**src/rtl/seq_cla_adder.sv**
```systemverilog
// Multi-cycle adder/subtractor: WIDTH-bit operands processed CHUNK bits per
// cycle through one carry-lookahead slice, with valid/ready on both sides.
module seq_cla_adder #(
  parameter int unsigned WIDTH = 16,
  parameter int unsigned CHUNK = 4
) (
  input  logic             clk,
  input  logic             rst,
  input  logic             in_valid,
  output logic             in_ready,
  input  logic [WIDTH-1:0] a,
  input  logic [WIDTH-1:0] b,
  input  logic             cin,
  input  logic             sub,
  output logic             out_valid,
  input  logic             out_ready,
  output logic [WIDTH-1:0] sum,
  output logic             cout,
  output logic             ovf
);

  localparam int unsigned NCH = (CHUNK == 0) ? 1 : WIDTH / CHUNK;
  localparam int unsigned KW  = (NCH > 1) ? $clog2(NCH) : 1;

  generate
    if ((WIDTH < 2) || (CHUNK == 0) || ((WIDTH % CHUNK) != 0)) begin : g_bad_params
      $error("seq_cla_adder: WIDTH must be >= 2 and a multiple of CHUNK");
    end
  endgenerate

  typedef enum logic [1:0] {
    IDLE,
    RUN,
    DONE
  } state_t;

  state_t           state;
  logic [WIDTH-1:0] ra;
  logic [WIDTH-1:0] rb;
  logic             carry;
  logic [KW-1:0]    k;

  logic [CHUNK-1:0] ca;
  logic [CHUNK-1:0] cb;
  logic [CHUNK-1:0] csum;
  logic             cc;
  logic             cmsb;
  logic             last;

  assign in_ready  = (state == IDLE);
  assign out_valid = (state == DONE);
  assign last      = (k == KW'(NCH - 1));

  // Lookahead slice over the chunk selected by k, seeded from the carry register
  always_comb begin
    ca   = '0;
    cb   = '0;
    csum = '0;
    cmsb = 1'b0;
    for (int unsigned j = 0; j < NCH; j++) begin
      if (k == KW'(j)) begin
        ca = ra[j*CHUNK +: CHUNK];
        cb = rb[j*CHUNK +: CHUNK];
      end
    end
    cc = carry;
    for (int unsigned i = 0; i < CHUNK; i++) begin
      csum[i] = (ca[i] ^ cb[i]) ^ cc;
      if (i == CHUNK - 1) begin
        cmsb = cc;
      end
      cc = (ca[i] & cb[i]) | ((ca[i] ^ cb[i]) & cc);
    end
  end

  // Handshake FSM, operand latch and per-chunk result accumulation
  always_ff @(posedge clk) begin
    if (rst) begin
      state <= IDLE;
      ra    <= '0;
      rb    <= '0;
      carry <= 1'b0;
      k     <= '0;
      sum   <= '0;
      cout  <= 1'b0;
      ovf   <= 1'b0;
    end else begin
      case (state)
        IDLE: begin
          if (in_valid) begin
            ra    <= a;
            // subtraction is A + ~B + 1: invert B here and fold the 1 into the carry
            rb    <= sub ? ~b : b;
            carry <= cin ^ sub;
            k     <= '0;
            state <= RUN;
          end
        end
        RUN: begin
          for (int unsigned j = 0; j < NCH; j++) begin
            if (k == KW'(j)) begin
              sum[j*CHUNK +: CHUNK] <= csum;
            end
          end
          carry <= cc;
          k     <= k + 1'b1;
          if (last) begin
            cout  <= cc;
            ovf   <= cmsb ^ cc;
            state <= DONE;
          end
        end
        DONE: begin
          if (out_ready) begin
            state <= IDLE;
          end
        end
        default: state <= IDLE;
      endcase
    end
  end

endmodule

```
**config.mk**
```make
export PLATFORM = ihp-sg13g2
export DESIGN_NAME = seq_cla_adder
export DESIGN_NICKNAME = d
export VERILOG_FILES = /design/src/rtl/seq_cla_adder.sv
export SDC_FILE = /design/constraint.sdc
export NUM_CORES = 1
export LEC_CHECK = 0
export BUFFER_PORTS_ARGS = -buffer_cell sg13g2_buf_2
export CAP_MARGIN = 40
export CORE_MARGIN = 20
export CORE_UTILIZATION = 35
export DETAILED_ROUTE_END_ITERATION = 16
export SLEW_MARGIN = 20
export SYNTH_ARGS = -nofsm -noshare
export SYNTH_HDL_FRONTEND = slang
export SYNTH_SLANG_ARGS = --single-unit
export TNS_END_PERCENT = 1
```
**constraint.sdc**
```tcl
create_clock -name clk -period 1.4 [get_ports clk]
set_input_delay 0 -clock clk [delete_from_list [all_inputs] [get_ports clk]]
set_output_delay 0 -clock clk [all_outputs]
set_load 0.01 [all_outputs]
```
==> flow_summary.yaml, run 1 <==
finish:
  fin_util: 0.479
  antenna_cells: 0
  fin_area_mm2: 0.00692
  nets: 516
  fillers: 865
  area_growth_pct: 29.5
  drive_gt1_frac: 0.166
critical_path:
  cp-start-kind: "flip-flop"
  end_kind: "flip-flop"
  cp.arrival_ns: 1.53
  critical_path_class: "flip-flop to flip-flop"
  crit_path_max_fanout: 8
  cp.required_ns: 1.53
floorplanning:
  rows: 31
  ioPinCount: 58
  die_h_um: 164
  start_util: 0.370
  core_area_mm2: 0.0145
  dieArea_mm2: 0.0268
  die_x_um: 164
  taps: 0
cts:
  clk_path_buf_depth: 2
  clk_latency_ns: 0.24
  cts_sinks: 55
  clkSlewWorstSetupHoldPaths_ns: 0.05
  cts_buffers: 9
  root_buffer: "buf_4"
  h-tree-depth: 3
  cts_tree: "done"
sta:
  fin_skew_ns: 0.00525
  rsz0062_at_grt: "true"
  setup_slack_ns: -0.00189
  tightest_slew_ns: 0.298
  setup_tns_ns: -0.00189
  finalMaxSlewViolations: 0
  drv_fanout: 0
  fmax_mhz: 713
  max_slew_margin: 0.881
  hold_viol_final: 0
  finalCritPeriodShare: 1.00
  finalSetupViolCount: 1
  layout_min_cycle_time_ns: 1.40
power:
  leakage_nw: 505
  ir_worst_vdd_v: 0.0126
  powerDensity_mw_per_mm2: 467
grt:
  grt_pass1_wl_um: 16400
  antenna_found_initial: 0
  grt_pass1_vias: 2691
  grt_usage: 0.0534
  grt_max_degree: 9
  grt-ovfl-total: 0
synth:
  synthFlopType: "dfrbpq_1"
  synth_cell_types: 30
  yosysSeqAreaShare: 0.504
  netlist_area_mm2: 0.00535
  synth_top_area_frac: 0.504
  syn-mean-instance-area_um2: 16.9
  synth_area_leaders: "dfrbpq_1 (50%), nand2_1 (7.7%), mux4_1 (5.7%)"
  syn_inst: 316
  yosys_register_bits: 55
  synth_warnings: 1
  yosysTopAreaCell: "dfrbpq_1"
placement:
  gp_congestion: 0.504
  place_ws_ns: -0.00732
  placed_cell_area_mm2: 0.00632
  io_buffers: 57
  hpwl_um: 8160
drt:
  post_drt_via_cell_ratio: 5.26
  drt-total-wl_um: 10200
  dr_total_vias: 2510
  routedWlPerCell_um: 21.5
  ant_nets: 0
  drc: 0
  dr.pass1.iters: 4
  drt_iter0_drc: 113
worst_hold_path:
  worstHoldPathType: "input pin to flip-flop"
outcome:
  status: "finished, violations left"
  violations: "setup timing"
job:
  maxCapViolations: 0
==> layout make-up <==
type	count	area [um2]	share of cell area
clock buffers	9	131	0.0189
clock inverters	1	5.44	0.000787
inverters	2	10.9	0.00157
multi-input cells	234	2400	0.347
flip-flops and latches	55	2700	0.390
tie cells	55	399	0.0577
repair buffers	121	1270	0.184
==> per-layer routing <==
layer | track usage | up-vias | routed length (um)
Metal5 | 0 | - | 4
Metal4 | 0.000171 | 2 | 113
Metal3 | 0.0814 | 14 | 4510
Metal2 | 0.139 | 1123 | 5610
Metal1 | - | 1371 | -
==> report_power, final <==
part	switching [mW]	internal (mW)
Clock	0.328	0.239
Sequential	0.0312	2.22
Combinational	0.204	0.215
Total	0.564	2.67
==> kinds of logic (layout without fill, tap and decap cells) <==
logic type,count (synthesis),after routing,synth area share
AND/OR/NAND/NOR,153,153,0.234
flip-flops,55,55,0.504
AO/OA/AOI/OAI,44,44,0.0770
buffers and inverters,26,133,0.0451
XOR/XNOR,25,25,0.0679
multiplexers,12,12,0.0706
other,1,55,0.00136
==> sequential cells by signal, indices dropped and copies added (netlist names) <==
name	cells
sum	16
ovf	1
cout	1
ra	16
k	2
rb	16
carry	1
state	2
==> per-stage QoR <==
stage | power, mW | hold WS (ns) | instances
after global placement | 2.64 | 0.173 | 438
after floorplan | 2.52 | 0.106 | 370
final | 3.24 | 0.0111 | 477
after global routing | 3.37 | 0.00341 | 477
after detailed placement | 2.64 | 0.175 | 438
after CTS | 3.25 | 0.000776 | 475
==> placed cells by master (no fill, tap or decap), types with 2 or more instances in the layout <==
cell type / synthesis / layout
mux4_1: 8 / 8
a22oi_1: 2 / 2
xnor2_1: 6 / 6
or2_1: 2 / 2
mux2_1: 4 / 4
and2_1: 4 / 4
nor3_1: 23 / 23
dlygate4sd3_1: 0 / 26
nand3_1: 3 / 3
buf_8: 0 / 2
buf_2: 2 / 62
o21ai_1: 7 / 7
dfrbpq_1: 55 / 53
nor2_1: 42 / 42
nand2_1: 57 / 57
xor2_1: 19 / 19
nor2b_1: 2 / 2
inv_1: 2 / 3
nand2b_1: 11 / 11
dfrbpq_2: 0 / 2
nand3b_1: 4 / 4
buf_4: 2 / 11
buf_1: 19 / 29
tiehi: 1 / 55
a21oi_1: 33 / 33
==> worst paths after layout <==
path,cells past startpoint,from,slack (ns),to
setup / recovery,8,k[0]$_SDFFE_PP0P_,-0.002,sum[3]$_SDFFE_PP0P_
hold / removal,4,b[4],0.01,rb[4]$_SDFFE_PP0P_
hold reg to reg,2,ra[0]$_SDFFE_PP0P_,0.30,ra[0]$_SDFFE_PP0P_
setup reg to reg,8,k[0]$_SDFFE_PP0P_,-0.002,sum[3]$_SDFFE_PP0P_
==> what timing repair did <==
item	in CTS	in global routing
resized for setup	1	3
hold buffers	26	0
setup buffers	1	2
endpoints found under the setup margin	4	14
pin swaps	1	5
endpoints found under the hold margin	26	0
==> worst max-delay path: stages, from the launching register on <==
cell and delay [ns]:
dfrbpq_2 0.21, buf_8 0.09, mux4_1 0.23, o21ai_1 0.08
a21o_2 0.16, o21ai_1 0.11, buf_2 0.14, mux2_1 0.17
a21o_1 0.10
==> synth_stat cells (all sizes together), types with 6 or more instances <==
cell and count:
mux4 8, o21ai 7, nor2 42, nor3 23, buf 24, dfrbpq 55
xor2 19, nand2b 11, nand2 57, xnor2 6, a21oi 33
(Power assumes the default switching activity.)
==> run 2: changes to the inputs <==
--- a/config.mk
+++ b/config.mk
@@ -8,8 +8,10 @@
 export BUFFER_PORTS_ARGS = -buffer_cell sg13g2_buf_2
 export CAP_MARGIN = 40
 export CORE_MARGIN = 20
-export CORE_UTILIZATION = 35
+export CORE_UTILIZATION = 50
+export CTS_CLUSTER_SIZE = 6
 export DETAILED_ROUTE_END_ITERATION = 16
+export PLACE_DENSITY = 0.77
 export SLEW_MARGIN = 20
 export SYNTH_ARGS = -nofsm -noshare
 export SYNTH_HDL_FRONTEND = slang
==> run 2 against run 1 <==
Against the previous run: largest power group unchanged; non-clock buffer count is 7 higher; die area decreased by 23%; core utilization increased by 21 points; cell area grew 0.87%; critical endpoint is now ovf$_SDFFE_PP0P_; the flow still finishes with violations (setup timing); total power grew 0.10%; routed wire length up 4.8%; global-route usage grew 2.0 points; setup slack worse by 0.014 ns; largest cell class unchanged; sequential power about the same; flip-flop and latch count is the same; first-iteration DRC count grew 14%.
==> flow_summary.yaml, run 2 (same netlist as run 1, synthesis figures left out) <==
floorplanning:
  rows: 26
  dieArea_mm2: 0.0206
  start_util: 0.527
  ioPinCount: 58
  die_x_um: 143
  core_area_mm2: 0.0101
  die_h_um: 143
  taps: 0
critical_path:
  reg2reg_from: "k[0]$_SDFFE_PP0P_"
  end_kind: "flip-flop"
  critical_path_class: "flip-flop to flip-flop"
  cp.arrival_ns: 1.52
  crit_path_max_fanout: 8
  critPathLaunch: "k[0]$_SDFFE_PP0P_"
  cp-start-kind: "flip-flop"
  reg2reg_depth: 7
  ff2ff_setup_slack_ns: -0.02
  cp.required_ns: 1.51
  cp-endpoint: "ovf$_SDFFE_PP0P_"
  r2r-end: "ovf$_SDFFE_PP0P_"
drt:
  dr_total_vias: 2570
  wl_metal2_um: 6070
  drt_iter0_drc: 129
  routedWlPerCell_um: 22.2
  drc: 0
  routed.top_layer: "Metal5"
  dr.pass1.iters: 4
  dr_wl_metal4_um: 570
  drt-total-wl_um: 10700
  wl_metal3_um: 4070
  ant_nets: 0
  post_drt_via_cell_ratio: 5.31
cts:
  clk_path_buf_depth: 2
  root_buffer: "buf_4"
  cts_tree: "done"
  clk_latency_ns: 0.24
  cts_buffers: 9
  h-tree-depth: 3
  clkSlewWorstSetupHoldPaths_ns: 0.05
  cts_sinks: 55
job:
  maxCapViolations: 0
finish:
  nets: 523
  fillers: 503
  area_growth_pct: 30.6
  largestRegisters: "ra: 16 flops, rb: 16 flops, sum: 16 flops"
  drive_gt1_frac: 0.155
  multi_input_area_mm2: 0.00241
  seqCellArea_mm2: 0.00270
  layout_commonest_cell: "buf_2"
  fin_area_mm2: 0.00698
  antenna_cells: 0
  mostFrequentLayoutCells: "buf_2 (59), nand2_1 (57), tiehi (55), dfrbpq_1 (54), nor2_1 (42)"
power:
  ir_worst_vdd_v: 0.00585
  power_switching_share: 0.175
  combPwrFrac: 0.130
  leakage_nw: 234
  powerDensity_mw_per_mm2: 464
  seqPwrFrac: 0.695
  clkPwrFrac: 0.175
  switchingPower_mw: 0.568
  p_int_mw: 2.67
sta:
  finalMaxSlewViolations: 0
  rsz0062_at_grt: "true"
  max_slew_margin: 0.892
  fin_skew_ns: 0.00701
  layout_min_cycle_time_ns: 1.42
  drv_fanout: 0
  hold_viol_final: 0
  tightest_slew_ns: 0.270
  setup_slack_ns: -0.0155
  finalSetupViolCount: 3
  fmax_mhz: 706
  finalCritPeriodShare: 1.01
worst_hold_path:
  worstHoldPathType: "input pin to flip-flop"
  min_from: "b[1]"
placement:
  io_buffers: 57
  placed_cell_area_mm2: 0.00632
  place_ws_ns: -0.0531
  hpwl_um: 8080
  gp_congestion: 0.503
outcome:
  status: "finished, violations left"
  violations: "setup timing"
grt:
  grt_pass1_wl_um: 16500
  grt_pass1_vias: 2581
  grt_usage: 0.0729
  antenna_found_initial: 0
  grt-ovfl-total: 0
  grt_max_degree: 9
run 2: cell count changes in the layout (fill, tap and decap cells not counted):
| cell | change |
|---|---|
| a21oi_1 | -1 |
| a21oi_2 | +1 |
| buf_1 | +8 |
| buf_2 | -3 |
| buf_8 | -1 |
| dfrbpq_1 | +1 |
| dfrbpq_2 | -1 |
| dlygate4sd3_1 | +3 |
run 2: worst min-delay path by stage:
stage / to / cells after the start
final: rb[1]$_SDFFE_PP0P_ / 4
after global routing: rb[10]$_SDFFE_PP0P_ / 4
after CTS: rb[1]$_SDFFE_PP0P_ / 4
after detailed placement: ra[6]$_SDFFE_PP0P_ / 3
after global placement: ra[5]$_SDFFE_PP0P_ / 3
after floorplan: ra[0]$_SDFFE_PP0P_ / 2
run 2: critical path, cell delays in order (launching register included):
cell and delay, ns:
dfrbpq_2 0.23, mux4_1 0.25, o21ai_1 0.10, a21o_2 0.17
o21ai_1 0.16, buf_8 0.13, mux2_1 0.16, o21ai_1 0.09
run 2: routing by layer:
layer	GRT usage	vias up
Metal2	0.206	1103
Metal5	0	-
Metal4	0	2
Metal3	0.0987	75
Metal1	-	1390
run 2: power groups by stage:
stage               Sequential [mW]  Combinational, mW  Clock (mW)
floorplan                      2.27              0.257           0
global placement               2.28              0.347           0
detailed placement             2.28              0.357           0
CTS                            2.25              0.406       0.589
global route                   2.25              0.463       0.631
finish                         2.25              0.421       0.566
run 2: final cells by class:
| cell class | instances | area share |
|---|---|---|
| Multi-Input combinational cell | 234 | 0.345 |
| Timing Repair Buffer | 128 | 0.191 |
| Clock inverter | 1 | 0.000780 |
| Tie cell | 55 | 0.0572 |
| Inverter | 2 | 0.00156 |
| Sequential cell | 55 | 0.386 |
| Clock buffer | 9 | 0.0187 |
run 2: timing repair:
item,CTS,global route
gates resized for setup,1,4
pin swaps,0,10
setup buffers,0,4
endpoints found under the setup margin,14,16
hold endpoints to repair,28,1
hold buffers,28,1
run 2: per-stage QoR:
stage / utilization / setup TNS [ns] / hold slack (ns) / total power [mW] / instances
floorplan: - / 0 / 0.106 / 2.52 / 370
global placement: 0.623 / -0.0193 / 0.172 / 2.63 / 441
detailed placement: 0.623 / -0.219 / 0.175 / 2.64 / 441
CTS: 0.682 / 0 / 0.00199 / 3.25 / 479
global route: 0.688 / -0.840 / 0.0130 / 3.35 / 484
finish: 0.688 / -0.0209 / 0.00596 / 3.24 / 484
==> run 3: changes to the inputs <==
--- a/config.mk
+++ b/config.mk
@@ -5,13 +5,13 @@
 export SDC_FILE = /design/constraint.sdc
 export NUM_CORES = 1
 export LEC_CHECK = 0
-export BUFFER_PORTS_ARGS = -buffer_cell sg13g2_buf_2
 export CAP_MARGIN = 40
-export CORE_MARGIN = 20
 export CORE_UTILIZATION = 50
 export CTS_CLUSTER_SIZE = 6
 export DETAILED_ROUTE_END_ITERATION = 16
-export PLACE_DENSITY = 0.77
+export DONT_BUFFER_PORTS = 1
+export PLACE_DENSITY = 0.7
+export SETUP_SLACK_MARGIN = 0.02
 export SLEW_MARGIN = 20
 export SYNTH_ARGS = -nofsm -noshare
 export SYNTH_HDL_FRONTEND = slang
==> run 3 against run 2 <==
Against the previous run: the run ends with fanout limit, setup timing unresolved; cell area down 2.0%; via count down 5.0%; die area down 6.9%; setup slack better by 0.015 ns; critical path depth up 1; highest routed layer unchanged; global-route usage down 0.42 points; clock-buffer cell count unchanged.
==> flow_summary.yaml, run 3 (same netlist as run 1, synthesis figures left out) <==
outcome:
  status: "finished, violations left"
  violations: "fanout limit, setup timing"
floorplanning:
  die_h_um: 138
  dieArea_mm2: 0.0192
  taps: 0
  core_area_mm2: 0.0101
  rows: 26
  die_x_um: 138
  ioPinCount: 58
  start_util: 0.529
critical_path:
  cp.required_ns: 1.50
  critPathMostFrequentCell: "o21ai_1"
  reg2reg_depth: 8
  max_stage_delay_ns: 0.22
  critPathTopFamily: "compound AO/OA/AOI/OAI gates"
  crit_path_max_fanout: 4
  cp.arrival_ns: 1.50
  ff2ff_setup_slack_ns: -0.0006
  crit_cells: 8
  cp_num_buf_inv: 2
  critical_path_class: "flip-flop to flip-flop"
  end_kind: "flip-flop"
  cp-start-kind: "flip-flop"
  critical-path-slowest-cell: "mux4_1"
  crit_chain: "buf_8 > mux4_1 > o21ai_1 > a21o_2 > o21ai_1 > buf_2 > mux2_1 > o21ai_1"
drt:
  drt-total-wl_um: 10500
  post_drt_via_cell_ratio: 5.54
  dr_wl_metal4_um: 286
  drc: 0
  ant_nets: 0
  dr_total_vias: 2441
  dr.pass1.iters: 4
  drt_iter0_drc: 204
  wl_metal3_um: 4050
  routedWlPerCell_um: 23.8
  wl_metal2_um: 6160
cts:
  cts_buffers: 9
  root_buffer: "buf_4"
  h-tree-depth: 3
  clkSlewWorstSetupHoldPaths_ns: 0.05
  cts_sinks: 55
  clk_path_buf_depth: 2
  cts_tree: "done"
  clk_latency_ns: 0.24
worst_hold_path:
  hold_depth: 3
  worstHoldPathType: "input pin to flip-flop"
finish:
  drive_gt1_frac: 0.0635
  nets: 480
  multi_input_area_mm2: 0.00242
  mostFrequentLayoutCells: "nand2_1 (56), tiehi (55), dfrbpq_1 (53), dlygate4sd3_1 (52), nor2_1 (42)"
  largestRegisters: "ra: 16 flops, rb: 16 flops, sum: 16 flops"
  area_growth_pct: 28.0
  seqCellArea_mm2: 0.00270
  antenna_cells: 0
  fillers: 471
  layout_commonest_cell: "nand2_1"
sta:
  fin_skew_ns: 0.0136
  finalCritPeriodShare: 1.00
  layout_min_cycle_time_ns: 1.40
  finalMaxSlewViolations: 0
  tightest_slew_ns: 0.258
  fmax_mhz: 714
  setup_slack_ns: -0.000588
  drv_fanout: 1
  hold_viol_final: 0
  setup_tns_ns: -0.000588
  finalSetupViolCount: 1
  rsz0062_at_grt: "true"
  fin_hold_ws_ns: 0.0168
  max_slew_margin: 0.897
grt:
  grt_pass1_wl_um: 14900
  grt_usage: 0.0687
  grt_pass1_vias: 2264
  antenna_found_initial: 0
  grt_max_degree: 63
  grt-ovfl-total: 0
placement:
  hpwl_um: 7160
  gp_congestion: 0.490
  io_buffers: 0
power:
  leakage_nw: 250
  seqPwrFrac: 0.689
  ir_worst_vdd_v: 0.0125
  finalPower_mw: 3.27
  power_switching_share: 0.173
  combPwrFrac: 0.136
  clkPwrFrac: 0.175
  switchingPower_mw: 0.566
  powerDensity_mw_per_mm2: 478
  p_int_mw: 2.70
job:
  maxCapViolations: 0
run 3: cell types whose count changed in the layout (fill, tap and decap cells not counted), moves of 2 or more:
cell / change
dlygate4sd3_1: +23
buf_2: -52
buf_4: -2
a21oi_1: -2
a21oi_2: +2
buf_1: -14
run 3: path summary, 6_finish.rpt:
check | start | endpoint
worst max-delay path | k[0]$_SDFFE_PP0P_ | ovf$_SDFFE_PP0P_
worst min-delay path | rst | sum[3]$_SDFFE_PP0P_
worst max register to register | k[0]$_SDFFE_PP0P_ | ovf$_SDFFE_PP0P_
worst min register to register | ra[5]$_SDFFE_PP0P_ | ra[5]$_SDFFE_PP0P_
run 3: metal layers:
| metal | vias to the layer above | part of all wire | track usage |
|---|---|---|---|
| Metal1 | 1304 | - | - |
| Metal2 | 1089 | 0.59 | 0.186 |
| Metal3 | 46 | 0.39 | 0.0993 |
| Metal4 | 2 | 0.027 | 0 |
| Metal5 | - | 0.00067 | 0 |
run 3: power by group through the flow:
| stage | registers, mW | clock network (mW) | logic, mW |
|---|---|---|---|
| final | 2.25 | 0.571 | 0.445 |
| after global routing | 2.26 | 0.647 | 0.486 |
| after CTS | 2.25 | 0.595 | 0.300 |
| after detailed placement | 2.28 | 0 | 0.289 |
| after global placement | 2.28 | 0 | 0.282 |
| after floorplan | 2.27 | 0 | 0.257 |
run 3: what timing repair did:
item	in CTS	in global routing
setup buffers	4	1
setup endpoints to repair	6	19
hold buffers	4	49
resized for setup	3	11
endpoints found under the hold margin	55	51
pin swaps	3	8
run 3: stage by stage:
step / instance area, um2 / setup slack, ns / std cells / utilization
2_1_floorplan: 5740 / 0.0691 / 370 / -
3_3_place_gp: 5740 / 0.00126 / 373 / 0.568
6_report: 6840 / -0.000588 / 441 / 0.678
4_1_cts: 5970 / -0.0128 / 391 / 0.591
3_5_place_dp: 5740 / -0.0448 / 373 / 0.568
5_1_grt: 6840 / -0.0974 / 441 / 0.678
run 3: layout make-up:
class | instances | area share
clock buffers | 9 | 0.0191
clock inverters | 1 | 0.000796
inverters | 2 | 0.00159
multi-input cells | 234 | 0.354
flip-flops and latches | 55 | 0.394
tie cells | 55 | 0.0584
repair buffers | 85 | 0.171
run 3: worst reg2reg max path: stages, from the launching register on:
cell and delay (ns):
dfrbpq_2 0.20, buf_8 0.08, mux4_1 0.22, o21ai_1 0.09, a21o_2 0.16, o21ai_1 0.14, buf_2 0.14, mux2_1 0.17
o21ai_1 0.08
